### src/rtl/uart_tx_serializer.sv
// RS-232 transmit serializer: start bit, 8 data bits LSB first, optional parity, 1-2 stop bits.
// Every output comes from a flop so the line never glitches on state changes.
module uart_tx_serializer #(
  parameter int CLKS_PER_BIT = 434,
  parameter int PARITY_EN    = 0,
  parameter int PARITY_ODD   = 0,
  parameter int STOP_BITS    = 1
) (
  input  logic       iClock,
  input  logic       iReset,
  input  logic [7:0] iData,
  input  logic       iTxSend,
  output logic       oTx,
  output logic       oTxBusy,
  output logic       oTxDone
);

  localparam logic [15:0] LAST_CNT  = 16'(CLKS_PER_BIT - 1);
  localparam logic        ODD       = 1'(PARITY_ODD);
  localparam logic        HAS_PAR   = (PARITY_EN != 0);
  localparam logic        LAST_STOP = 1'(STOP_BITS - 1);

  typedef enum logic [2:0] {IDLE, START, DATA, PARITY, STOP} state_t;

  state_t      r_state;
  logic [15:0] r_baud;
  logic [2:0]  r_bit;
  logic        r_stop;
  logic [7:0]  r_shift;
  logic        r_par;
  logic        w_tick;

  assign w_tick = (r_baud == LAST_CNT);

  always_ff @(posedge iClock) begin
    if (iReset) begin
      r_state <= IDLE;
      r_baud  <= '0;
      r_bit   <= '0;
      r_stop  <= 1'b0;
      r_shift <= '0;
      r_par   <= 1'b0;
      oTx     <= 1'b1;
      oTxBusy <= 1'b0;
      oTxDone <= 1'b0;
    end else begin
      oTxDone <= 1'b0;
      if (r_state != IDLE)
        r_baud <= w_tick ? '0 : r_baud + 16'd1;
      case (r_state)
        IDLE: begin
          oTx     <= 1'b1;
          oTxBusy <= 1'b0;
          if (iTxSend) begin
            // Parity is taken from the byte as accepted; later iData changes are irrelevant.
            r_shift <= iData;
            r_par   <= (^iData) ^ ODD;
            r_baud  <= '0;
            r_bit   <= '0;
            r_stop  <= 1'b0;
            oTx     <= 1'b0;
            oTxBusy <= 1'b1;
            r_state <= START;
          end
        end
        START: if (w_tick) begin
          oTx     <= r_shift[0];
          r_shift <= r_shift >> 1;
          r_bit   <= '0;
          r_state <= DATA;
        end
        DATA: if (w_tick) begin
          if (r_bit == 3'd7) begin
            if (HAS_PAR) begin
              oTx     <= r_par;
              r_state <= PARITY;
            end else begin
              oTx     <= 1'b1;
              r_state <= STOP;
            end
          end else begin
            r_bit   <= r_bit + 3'd1;
            oTx     <= r_shift[0];
            r_shift <= r_shift >> 1;
          end
        end
        PARITY: if (w_tick) begin
          oTx     <= 1'b1;
          r_state <= STOP;
        end
        STOP: if (w_tick) begin
          if (r_stop == LAST_STOP) begin
            oTxBusy <= 1'b0;
            oTxDone <= 1'b1;
            r_state <= IDLE;
          end else begin
            r_stop <= r_stop + 1'b1;
          end
        end
        default: r_state <= IDLE;
      endcase
    end
  end

endmodule

### config.mk
export PLATFORM = asap7
export DESIGN_NAME = uart_tx_serializer
export DESIGN_NICKNAME = d
export VERILOG_FILES = /design/src/rtl/uart_tx_serializer.sv
export SDC_FILE = /design/constraint.sdc
export NUM_CORES = 1
export LEC_CHECK = 0
export BUFFER_PORTS_ARGS = -buffer_cell BUFx2_ASAP7_75t_R
export CAP_MARGIN = 25
export CORE_AREA = 2.5 2.5 9.2 11
export CORNER = WC
export DETAILED_ROUTE_END_ITERATION = 8
export DIE_AREA = 0 0 11.7 13.5
export GPL_TIMING_DRIVEN = 0
export PLACE_DENSITY = 0.73
export SETUP_SLACK_MARGIN = 40.0
export SYNTH_ARGS = -nofsm -noshare
export SYNTH_HDL_FRONTEND = slang
export SYNTH_SLANG_ARGS = --single-unit
### constraint.sdc
# times in ps, capacitances in fF
create_clock -name iClock -period 450 [get_ports iClock]
set_clock_uncertainty 15 [all_clocks]
set_input_delay 90 -clock iClock [delete_from_list [all_inputs] [get_ports iClock]]
set_output_delay 90 -clock iClock [all_outputs]
set_load 0.5 [all_outputs]
Word-level counts from Yosys, hierarchy flattened
Cells that the tools add are included.
Word-level totals
  flip-flop bits (word level): 34
  output and inout port bits: 3
  word-level logic and storage cells: 75
Cells by class
  add/subtract/negate cells: 3
  equal/unequal tests: 14
  mux-type cells: 37
  bitwise gates (word level): 2
  reduce and logical (&&, ||, !) cells: 11
Operators with widths (number)
  16-bit two-way mux: 4
  3-bit two-way mux: 11
  8-bit two-way mux: 4
  8-bit case mux with 3 select lines: 1
  16-bit by 1-bit adder with 16-bit output, second input constant: 1
  16-bit by 9-bit == test with 1-bit output, second input constant: 1
  2-bit != test, second input constant: 8
  3-bit case mux with 5 select lines: 1
  1-bit two-way mux: 12
  3-bit case mux with 3 select lines: 1
  7-bit AND reduction: 1
  3-bit by 2-bit == test with 1-bit output, second input constant: 2
  3-bit == test, second input constant: 2
  3-bit AND reduction: 2
  3-bit nonzero test: 2
  5-bit AND reduction: 1
  1-bit case mux with 2 select lines: 2
  1-bit case mux with 4 select lines: 1
  4-bit AND reduction: 1
  4-bit nonzero test: 1
  3-bit by 1-bit adder with 3-bit output, second input constant: 1
  3-bit by 1-bit == test with 1-bit output, second input constant: 1
  3-bit zero test: 1
  3-bit OR reduction: 1
  3 further kinds: 4

Longest topological paths before layout
Gate-level depths: netlist (run 1).
  depth in word-level cells: 5
  mapped depth: 8

Worst setup path before layout (run 1)
No wires, ideal clock.
  kind: register to register
  start point: register r_baud[4]
  end point: register r_baud[13]
  setup time: 30.0 ps
  arrival time: 472.4 ps
  data required time: 405.0 ps
  path slack: -67.4 ps
  cell stages (with the launch flop): 7
  buffers on the path: 1
  period minus slack after synthesis: 517.4 ps
  path through: DFFHQNx1 OR5x1 OR5x1 OR4x1 BUFx6f OR4x1 NAND2x2
On the way
  longest elaborated chain between the ends: 5
  elaborated cells between the ends (all ways): 6
  classes of those cells: 1 x add/sub; 1 x eq/ne; 4 x mux
RTL lines
  start, declared: RTL line 26  | logic [15:0] r_baud;
  start signal, assigned: RTL line 49  | r_baud <= w_tick ? '0 : r_baud + 16'd1;
  16-bit by 1-bit adder with 16-bit output or 16-bit by 9-bit == test with 1-bit output (tied branches): RTL line 49, 33
  16-bit two-way mux (*): RTL line 49
  16-bit two-way mux (*): RTL line 48  | if (r_state != IDLE)
  16-bit two-way mux: RTL line 54  | if (iTxSend) begin
  16-bit two-way mux (*): RTL line 50  | case (r_state)
Mark *: on every way between the ends. The rest lies on a longest branch, timed or not.
A chain may end at the register's enable or synchronous reset.

Final worst setup path (run 1)
  start point: register r_state[1]
  end point: register r_baud[13]
On the way
  longest elaborated chain between the ends: 4
  elaborated cells between the ends (all ways): 5
  classes of those cells: 3 x mux; 2 x reduce/logical
RTL lines
  start, declared: RTL line 25  | state_t r_state;
  start signal, assigned: RTL line 37  | r_state <= IDLE;
  start signal, assigned: RTL line 63  | r_state <= START;
  start signal, assigned: RTL line 70  | r_state <= DATA;
  3-bit nonzero test: RTL line 48
  16-bit two-way mux: RTL line 48
  16-bit two-way mux: RTL line 54
  16-bit two-way mux (*): RTL line 50
Marked as above.

==> impl_metrics.json, run 1 <==
{
  "yosysSeqAreaShare_pct": 33.7,
  "h-tree-depth": 2,
  "cts_tree": "done",
  "die-area_um2": 158,
  "yosys-top-cells-area": "DFFHQNx1, NAND2x1, AOI211x1",
  "crit_path_end_kind": "flop",
  "wire_per_inst_um": 1.87,
  "cp-startpoint": "r_state[1]",
  "r2r_cells": 8,
  "totalPowerFinal_mw": 0.140,
  "rsz0062_at_grt": "yes",
  "reg2reg_from": "r_state[1]",
  "final_antenna_net_count": 0,
  "hp-start": "iReset",
  "critical_path_required_ps": 489,
  "start_util_pct": 53.1,
  "whs_ps": 42.2,
  "power_leakage_nw": 450,
  "synth_ff_type": "DFFHQNx1",
  "path_class": "flop to flop",
  "critical_path.most_common_cell": "BUFx6f",
  "totalWireLength_um": 627,
  "core-area_um2": 53.8,
  "pwr-share-seq_pct": 52.0,
  "setup_violations": 5,
  "num_vias": 2199,
  "worst_slack_ps": -26.5,
  "cp-start-kind": "flop",
  "num_antenna_cells": 0,
  "max_stage_delay_ps": 89,
  "netSwitchingPower_mw": 0.0387,
  "vdd_drop_max_v": 0.000915,
  "fin_crit_sh_pct": 106,
  "relSlewSlack_pct": 62.4,
  "max-cap-violations": 0,
  "yosysWarnings": 1,
  "clockRootBuffer": "BUFx2",
  "design_area_um2": 37.1,
  "grt-ovfl-total": 0,
  "hold_path_class": "input port to flop",
  "async_flop_share_pct": 0,
  "netlist_instances": 226,
  "critical-path-slowest-cell": "DFFHQNx1",
  "die_x_um": 11.7,
  "via_per_inst": 6.56,
  "tightest_slew_ps": 120,
  "drt_iter0_drc": 41,
  "setup_tns_ps": -93.7,
  "grt_max_degree": 11,
  "first_global_vias": 2125,
  "finalMaxSlewViolations": 0,
  "worstPathMaxFanout": 8,
  "clock-sinks": 33,
  "synthToLayoutAreaGrowth_pct": 29.9,
  "numCtsBuffers": 5,
  "synth_top_area_share_pct": 33.7,
  "rows": 30,
  "outcome": "complete, but fails checks",
  "crit_chain": "BUFx6f, AND3x1, BUFx6f, OR5x1, OR4x1, BUFx6f, OR4x1, NAND2x2",
  "violations": "setup timing",
  "min_path_cells": 3,
  "synthesis.area_um2": 28.5,
  "drc": 0,
  "clk_pin_slew_worst_paths_ps": 48,
  "yosys.area.top_type": "DFFHQNx1",
  "synth.net_count": 237,
  "dr.pass1.iters": 3,
  "port_buffers": 12,
  "synth-seq-cells": 33,
  "yosysUniqueCellTypes": 33,
  "fmax_mhz": 2100,
  "die_h_um": 13.5,
  "grtUsageTotal_pct": 4.77,
  "fillCellCount": 287,
  "p_comb_share_pct": 22.5,
  "insertion_delay_ps": 77,
  "dp_hpwl_um": 395,
  "p_sw_share_pct": 27.7,
  "layout-drive-gt1-share_pct": 42.5,
  "clockBufferDepth": 2,
  "clkPwrFrac_pct": 25.5,
  "pre_cts_ws_ps": -79.7,
  "gp_congestion": 0.532,
  "min_period_ps": 477,
  "arrival_ps": 516,
  "io_pins": 14,
  "p_int_mw": 0.101,
  "synth.avg_cell_area_um2": 0.126,
  "fin_nets": 286,
  "power.density_nw_per_um2": 3770,
  "timing.final.hold_violations": 0,
  "grt_pass1_wl_um": 987,
  "place_area_um2": 31.3
}
[cells in the final DEF, fill, tap and decap left out, types with 2 or more instances in the layout]
cell type  Yosys  final
OAI22x1        3      3
AOI21x1        6      6
OR3x1         13     13
AO31x2         2      2
OR2x2         11     11
OA211x2        5      5
OR4x1          4      4
NOR2x1         7      7
AO21x2         2      3
AND2x2         7      7
BUFx2         11     41
INVx2          0      2
AND5x2         0     10
INVx1         24     22
BUFx6f         1     10
OAI21x1        5      5
AND3x1        14     14
AO21x1        10      9
DFFHQNx1      33     33
AOI221x1       2      2
NAND2x2        1      3
BUFx12f        0      2
AND4x1         6      6
OA21x2         6      6
BUFx3          2      9
NAND2x1       20     18
OR5x1          2      2
AND5x1        12      2
AOI211x1       9      9
[cells by family (layout without fill, tap and decap cells)]
family | count (synthesis) | count (layout) | share of synthesized area, %
xor gates and xnor gates | 2 | 2 | 1.12
buffers and inverters | 38 | 87 | 7.61
DFF | 33 | 33 | 33.7
AOI/OAI and AO/OA | 52 | 52 | 23.6
and+or+nand+nor | 101 | 101 | 34.0
[power by group through the flow]
stage	Combinational, mW	Sequential [mW]	Clock (mW)
detailed placement	0.0234	0.0757	0
finish	0.0315	0.0727	0.0357
floorplan	0.0194	0.0755	0
global route	0.0327	0.0728	0.0386
CTS	0.0308	0.0726	0.0366
global placement	0.0233	0.0757	0
[what timing repair did]
| item | 4_1_cts | 5_1_grt |
|---|---|---|
| cloned | 3 | 0 |
| hold endpoints to repair | 0 | 0 |
| hold buffers | 0 | 0 |
| setup buffers | 23 | 4 |
| endpoints found under the setup margin | 19 | 23 |
| pin swaps | 18 | 8 |
| gates resized for setup | 39 | 4 |
[cells in the mapped netlist, types with 2 or more instances]
cell and n:
OAI22x1 3, AND3x1 14, DFFHQNx1 33, INVx1 24, OR4x1 4, OR3x1 13, OR5x1 2, BUFx3 2
BUFx2 11, AOI21x1 6, AO21x1 10, AND2x2 7, NOR2x1 7, NAND3x1 2, OA211x2 5, AOI211x1 9
AO31x2 2, OA21x2 6, AO21x2 2, AOI221x1 2, AND5x1 12, OR2x2 11, AND4x1 6, OAI21x1 5
NAND2x1 20
[flip-flops by register name (all words and copies together), names as in the netlist]
signal / flops
oTx: 1
r_shift: 8
r_bit: 3
r_state: 3
oTxDone: 1
oTxBusy: 1
r_baud: 16
[stage by stage]
stage / utilization (%) / instances
6_report: 68.9 / 335
5_1_grt: 68.9 / 335
4_1_cts: 67.8 / 331
3_5_place_dp: 58.1 / 298
3_3_place_gp: 58.1 / 298
2_1_floorplan: - / 226
[area by class of cell]
class	count	area [µm²]	area share, %
buffer	14	1.50	4.05
clock buffer	7	0.554	1.49
inverter	24	1.08	2.91
multi-input combinational	155	18.8	50.6
sequential	33	9.62	25.9
tap	60	1.75	4.72
timing repair buffer	42	3.82	10.3
[layer usage]
layer | vias up | global-route usage, % | routed length [µm]
M7 | - | 0 | 0
M6 | 0 | 0 | 0
M5 | 0 | 1.50 | 16
M4 | 20 | 1.14 | 32
M3 | 82 | 11.2 | 362
M2 | 1190 | 8.96 | 216
M1 | 907 | - | -
[worst max-delay path, delay by kind of cell (launching register included)]
| kind | cells | cell delay [ps] |
|---|---|---|
| flops | 1 | 89 |
| buf+inv | 3 | 96 |
| simple gates | 5 | 252 |
[worst paths after layout]
kind                              endpoint  slack [ps]
worst max-delay path            r_baud[13]         -27
worst min-delay path            r_baud[13]          42
worst max register to register  r_baud[13]         -27
worst min register to register  r_shift[2]          69
Note: power is estimated with default switching activity, not from simulation.
==> inputs of run 2 (changes only) <==
--- a/config.mk
+++ b/config.mk
@@ -5,14 +5,15 @@
 export SDC_FILE = /design/constraint.sdc
 export NUM_CORES = 1
 export LEC_CHECK = 0
+export ABC_AREA = 1
 export BUFFER_PORTS_ARGS = -buffer_cell BUFx2_ASAP7_75t_R
 export CAP_MARGIN = 25
-export CORE_AREA = 2.5 2.5 9.2 11
+export CORE_AREA = 2.5 2.5 9.8 11.8
 export CORNER = WC
 export DETAILED_ROUTE_END_ITERATION = 8
-export DIE_AREA = 0 0 11.7 13.5
+export DIE_AREA = 0 0 12.3 14.3
 export GPL_TIMING_DRIVEN = 0
-export PLACE_DENSITY = 0.73
+export PLACE_DENSITY = 0.74
 export SETUP_SLACK_MARGIN = 40.0
 export SYNTH_ARGS = -nofsm -noshare
 export SYNTH_HDL_FRONTEND = slang
==> impl_metrics.json, run 2 <==
{
  "grt_max_degree": 11,
  "worstPathMaxFanout": 10,
  "synthToLayoutAreaGrowth_pct": 15.6,
  "layout_common_cells": "INVx1, NAND2x1, DFFHQNx1",
  "totalWireLength_um": 612,
  "rows": 33,
  "clockRootBuffer": "BUFx2",
  "path_class": "flop to flop",
  "grtUsageTotal_pct": 4.37,
  "fin_cells": 404,
  "synth-seq-cells": 33,
  "arrival_ps": 447,
  "vdd_drop_max_v": 0.00226,
  "layout_commonest_cell": "INVx1",
  "drt_iter0_drc": 34,
  "grt_util_m3_pct": 9.38,
  "fillCellCount": 388,
  "via_per_inst": 5.96,
  "dp_hpwl_um": 467,
  "synth_ff_type": "DFFHQNx1",
  "hold_path_class": "input port to flop",
  "insertion_delay_ps": 76,
  "hold_buffers": 0,
  "tightest_slew_ps": 154,
  "netSwitchingPower_mw": 0.145,
  "pwr-share-seq_pct": 29.4,
  "routed-wl-m4_um": 22,
  "p_comb_share_pct": 59.6,
  "yosysWarnings": 1,
  "wire_per_inst_um": 1.51,
  "yosysSeqAreaShare_pct": 27.4,
  "fin_nets": 349,
  "drc": 0,
  "die_h_um": 14.3,
  "dr.pass1.iters": 4,
  "first_global_vias": 2298,
  "yosys-top-cells-count": "INVx1, NAND2x1, DFFHQNx1",
  "multi_input_area_um2": 22.1,
  "use_m2_pct": 9.02,
  "num_antenna_cells": 0,
  "grt_busiest_layer": "M3",
  "clk_pin_slew_worst_paths_ps": 46,
  "place_inst": 379,
  "die_x_um": 12.3,
  "use_m4_pct": 1.03,
  "pre_cts_ws_ps": 20.4,
  "setup_tns_ps": 0,
  "start_util_pct": 54.4,
  "top_regs": "r_baud x16, r_shift x8",
  "critical_path_required_ps": 488,
  "power_leakage_nw": 483,
  "min_period_ps": 409,
  "dr_wl_m3_um": 329,
  "async_flop_share_pct": 0,
  "max-cap-violations": 0,
  "clkPwrFrac_pct": 11.0,
  "final_antenna_net_count": 0,
  "outcome": "completed",
  "numCtsBuffers": 5,
  "timing.final.hold_violations": 0,
  "fmax_mhz": 2450,
  "io_pins": 14,
  "clock-sinks": 33,
  "synth.net_count": 311,
  "largest_reg_flops": 16,
  "port_buffers": 13,
  "top_register": "r_baud",
  "h-tree-depth": 2,
  "synth.avg_cell_area_um2": 0.117,
  "yosys-top-cells-area": "DFFHQNx1, NAND2x1, OAI21x1",
  "grt-ovfl-total": 0,
  "die-area_um2": 176,
  "rsz0062_at_grt": "yes",
  "num_vias": 2407,
  "p_int_mw": 0.184,
  "fin_crit_sh_pct": 90.8,
  "clockBufferDepth": 2,
  "yosys.area.top_type": "DFFHQNx1",
  "worst_slack_ps": 41.2,
  "cp-start-kind": "flop",
  "yosysUniqueCellTypes": 32,
  "m2_length_um": 236,
  "power.density_nw_per_um2": 8110,
  "grt_pass1_wl_um": 1030,
  "netlist_instances": 300,
  "p_sw_share_pct": 44.0,
  "layout-drive-gt1-share_pct": 28.4,
  "core-area_um2": 64.5,
  "relSlewSlack_pct": 51.9,
  "whs_ps": 39.4,
  "crit_path_end_kind": "flop",
  "seq_area_um2": 9.62,
  "setup_violations": 0,
  "cts_tree": "done",
  "finalMaxSlewViolations": 0,
  "gp_congestion": 0.549,
  "utilization_pct": 62.9,
  "synthesis.area_um2": 35.1,
  "yosysMostFrequentCell": "INVx1",
  "synth_top_area_share_pct": 27.4
}
## run 2: changes by cell type after synthesis, sizes merged, moves of 12 or more
cell   delta
OAI21    +22
AOI21    +15
AND5     -12
NAND3    +15
INV      +28
NOR2     +28
NAND2    +22
## run 2: critical path, cell delays in order (launching register included)
cell      delay, ps
DFFHQNx1        115
BUFx3            45
NOR2x1           18
NAND2x1          18
NOR2x1           25
NAND2x2          27
AOI21x1          34
BUFx6f           47
NAND3x1          22
AOI21x1          18
## run 2: final timing paths
| kind | end | from | slack (ps) | cells past startpoint |
|---|---|---|---|---|
| setup / recovery | r_shift[5] | r_baud[0] | 41 | 9 |
| hold / removal | r_baud[5] | iTxSend | 39 | 3 |
| setup reg to reg | r_shift[5] | r_baud[0] | 41 | 9 |
| hold reg to reg | r_bit[2] | r_bit[2] | 63 | 1 |
## run 2: area by class of cell
type                    count  share of cell area (%)
clock buffers               7                    1.37
flip-flops and latches     33                    23.7
inverters                  52                    6.08
plain buffers              10                    3.38
multi-input cells         205                    54.4
repair buffers             31                    6.26
well taps                  66                    4.75
## run 2: power by group through the flow
stage	Sequential [mW]	Combinational, mW	Clock, mW
floorplan	0.101	0.160	0
CTS	0.0970	0.190	0.0367
detailed placement	0.102	0.177	0
finish	0.0966	0.196	0.0363
global route	0.0974	0.205	0.0388
global placement	0.102	0.177	0
## run 2: cell families (layout without fill, tap and decap cells)
kind of cell              count (synthesis)  in the layout  synth area share (%)
and+or+nand+nor                         131            131                  38.5
AOI/OAI and AO/OA                        72             72                  22.3
buffers and inverters                    62            100                  10.8
DFF                                      33             33                  27.4
xor gates and xnor gates                  2              2                 0.914
## run 2: stage by stage
step	cell area, µm²	total power, mW
final	40.5	0.329
after global routing	40.5	0.341
after CTS	39.7	0.323
after detailed placement	38.0	0.279
after global placement	38.0	0.278
after floorplan	35.1	0.261
## run 2: what timing repair did
action / CTS / global route
setup endpoints to repair: 20 / 21
pin swaps: 3 / 4
setup buffers: 8 / 8
gates cloned: 1 / 1
gates resized for setup: 7 / 7
## run 2: layer usage
metal	part of all wire [%]	vias up
M2	39	1296
M1	-	1027
M6	0	0
M3	54	67
M4	3.6	17
M5	3.9	0
M7	0	-
==> inputs of run 3 (changes only) <==
--- a/config.mk
+++ b/config.mk
@@ -8,12 +8,12 @@
 export ABC_AREA = 1
 export BUFFER_PORTS_ARGS = -buffer_cell BUFx2_ASAP7_75t_R
 export CAP_MARGIN = 25
-export CORE_AREA = 2.5 2.5 9.8 11.8
+export CORE_AREA = 2.5 2.5 9.5 11.4
 export CORNER = WC
 export DETAILED_ROUTE_END_ITERATION = 8
-export DIE_AREA = 0 0 12.3 14.3
+export DIE_AREA = 0 0 12 13.9
 export GPL_TIMING_DRIVEN = 0
-export PLACE_DENSITY = 0.74
+export PLACE_DENSITY = 0.76
 export SETUP_SLACK_MARGIN = 40.0
 export SYNTH_ARGS = -nofsm -noshare
 export SYNTH_HDL_FRONTEND = slang
==> constraint.sdc (replaced) <==
# times in ps, capacitances in fF
create_clock -name iClock -period 470 [get_ports iClock]
set_clock_uncertainty 15 [all_clocks]
set_input_delay 94 -clock iClock [delete_from_list [all_inputs] [get_ports iClock]]
set_output_delay 94 -clock iClock [all_outputs]
set_load 0.5 [all_outputs]
==> impl_metrics.json, run 3 (same netlist as run 2, synthesis figures left out) <==
{
  "max_stage_delay_ps": 106,
  "worst_slack_ps": 49.6,
  "totalWireLength_um": 578,
  "outcome": "completed",
  "pre_cts_ws_ps": 36.9,
  "grtUsageTotal_pct": 4.30,
  "clockBufferDepth": 2,
  "power_leakage_nw": 461,
  "seq_area_um2": 9.62,
  "dp_hpwl_um": 462,
  "layout_commonest_cell": "INVx1",
  "crit_path_end_kind": "flop",
  "clockRootBuffer": "BUFx2",
  "setup_tns_ps": 0,
  "fmax_mhz": 2380,
  "path_class": "flop to flop",
  "dr.pass1.iters": 4,
  "h-tree-depth": 2,
  "timing.final.hold_violations": 0,
  "worstPathMaxFanout": 4,
  "layout-drive-gt1-share_pct": 25.7,
  "largest_reg_flops": 16,
  "insertion_delay_ps": 77,
  "top_regs": "r_baud x16, r_shift x8",
  "first_global_vias": 2210,
  "cts_tree": "done",
  "start_util_pct": 58.7,
  "top_register": "r_baud",
  "vdd_drop_max_v": 0.00176,
  "critical-path-slowest-cell": "DFFHQNx1",
  "setup_violations": 0,
  "die_h_um": 13.9,
  "drt_iter0_drc": 31,
  "fin_crit_sh_pct": 89.4,
  "layout_common_cells": "INVx1, NAND2x1, DFFHQNx1",
  "rsz0062_at_grt": "yes",
  "wire_per_inst_um": 1.46,
  "clock-sinks": 33,
  "die-area_um2": 167,
  "final_antenna_net_count": 0,
  "min_period_ps": 420,
  "drc": 0,
  "grt-ovfl-total": 0,
  "arrival_ps": 464,
  "core-area_um2": 59.7,
  "num_vias": 2369,
  "power.density_nw_per_um2": 7810,
  "cp-start-kind": "flop",
  "numCtsBuffers": 5,
  "via_per_inst": 6.00,
  "fillCellCount": 363,
  "multi_input_area_um2": 21.8,
  "tightest_slew_ps": 159,
  "io_pins": 14,
  "clk_pin_slew_worst_paths_ps": 51,
  "finalMaxSlewViolations": 0,
  "totalPowerFinal_mw": 0.309,
  "num_antenna_cells": 0,
  "fin_nets": 341,
  "max-cap-violations": 0,
  "hold_path_class": "input port to flop",
  "synthToLayoutAreaGrowth_pct": 12.7,
  "crit_chain": "BUFx6f, NOR2x2, AND3x2, NAND2x1, INVx1, NAND2x1, NOR2x1, OA21x2",
  "rows": 32,
  "gp_congestion": 0.546,
  "critical_path_required_ps": 514,
  "die_x_um": 12,
  "relSlewSlack_pct": 50.5,
  "grt_pass1_wl_um": 971,
  "critical_path.most_common_cell": "NAND2x1",
  "port_buffers": 13,
  "grt_max_degree": 11
}
==> run 3: changes by cell type in the layout (fill, tap and decap cells not counted), sizes merged <==
cell and change:
BUF -8, INV +1
==> run 3: where the power goes <==
group,internal [mW],leakage [nW],total [mW],switching (mW)
Sequential,0.0861,86.0,0.0921,0.00590
Combinational,0.0720,367,0.180,0.108
Clock,0.0138,8.60,0.0368,0.0229
==> run 3: final cells by class <==
type	instances	area share, %
Multi-Input combinational cell	205	55.1
Sequential cell	33	24.3
Inverter	52	6.19
Tap cell	64	4.72
Timing Repair Buffer	23	4.65
Buffer	10	3.47
Clock buffer	7	1.40
Clock inverter	1	0.184
==> run 3: layer usage <==
| layer | GRT usage, % | vias to the layer above | routed length (µm) |
|---|---|---|---|
| M4 | 1.08 | 17 | 26 |
| M5 | 1.35 | 0 | 20 |
| M6 | 0 | 0 | 0 |
| M1 | - | 1013 | - |
| M7 | 0 | - | 0 |
| M3 | 9.43 | 83 | 301 |
| M2 | 8.80 | 1256 | 230 |
==> run 3: timing repair <==
item,in CTS,in global routing
gates resized for setup,0,3
gates cloned,0,0
hold buffers,0,0
pin swaps,0,1
setup endpoints to repair,11,15
setup buffers,2,8
==> run 3: path summary, 6_finish.rpt <==
path | start | endpoint | slack, ps | cells past startpoint
setup / recovery | r_baud[0] | r_baud[9] | 50 | 8
hold / removal | iTxSend | r_baud[5] | 39 | 3
setup reg to reg | r_baud[0] | r_baud[9] | 50 | 8
hold reg to reg | r_bit[2] | r_bit[2] | 62 | 1
==> run 3: worst max-delay path: cells and delay by family, from the launching register on <==
family          cells  cell delay [ps]
compound gates      1               33
flops               1              106
buf+inv             2               80
simple gates        5              167
==> run 3: through the flow <==
step	cell area, µm²	hold slack (ps)	instances	util [%]
final	39.5	39.0	395	66.2
after global routing	39.5	35.0	395	66.2
after CTS	38.8	36.5	387	65.0
after detailed placement	37.9	63.1	377	63.5
after global placement	37.9	62.4	377	63.5
after floorplan	35.1	60.9	300	-
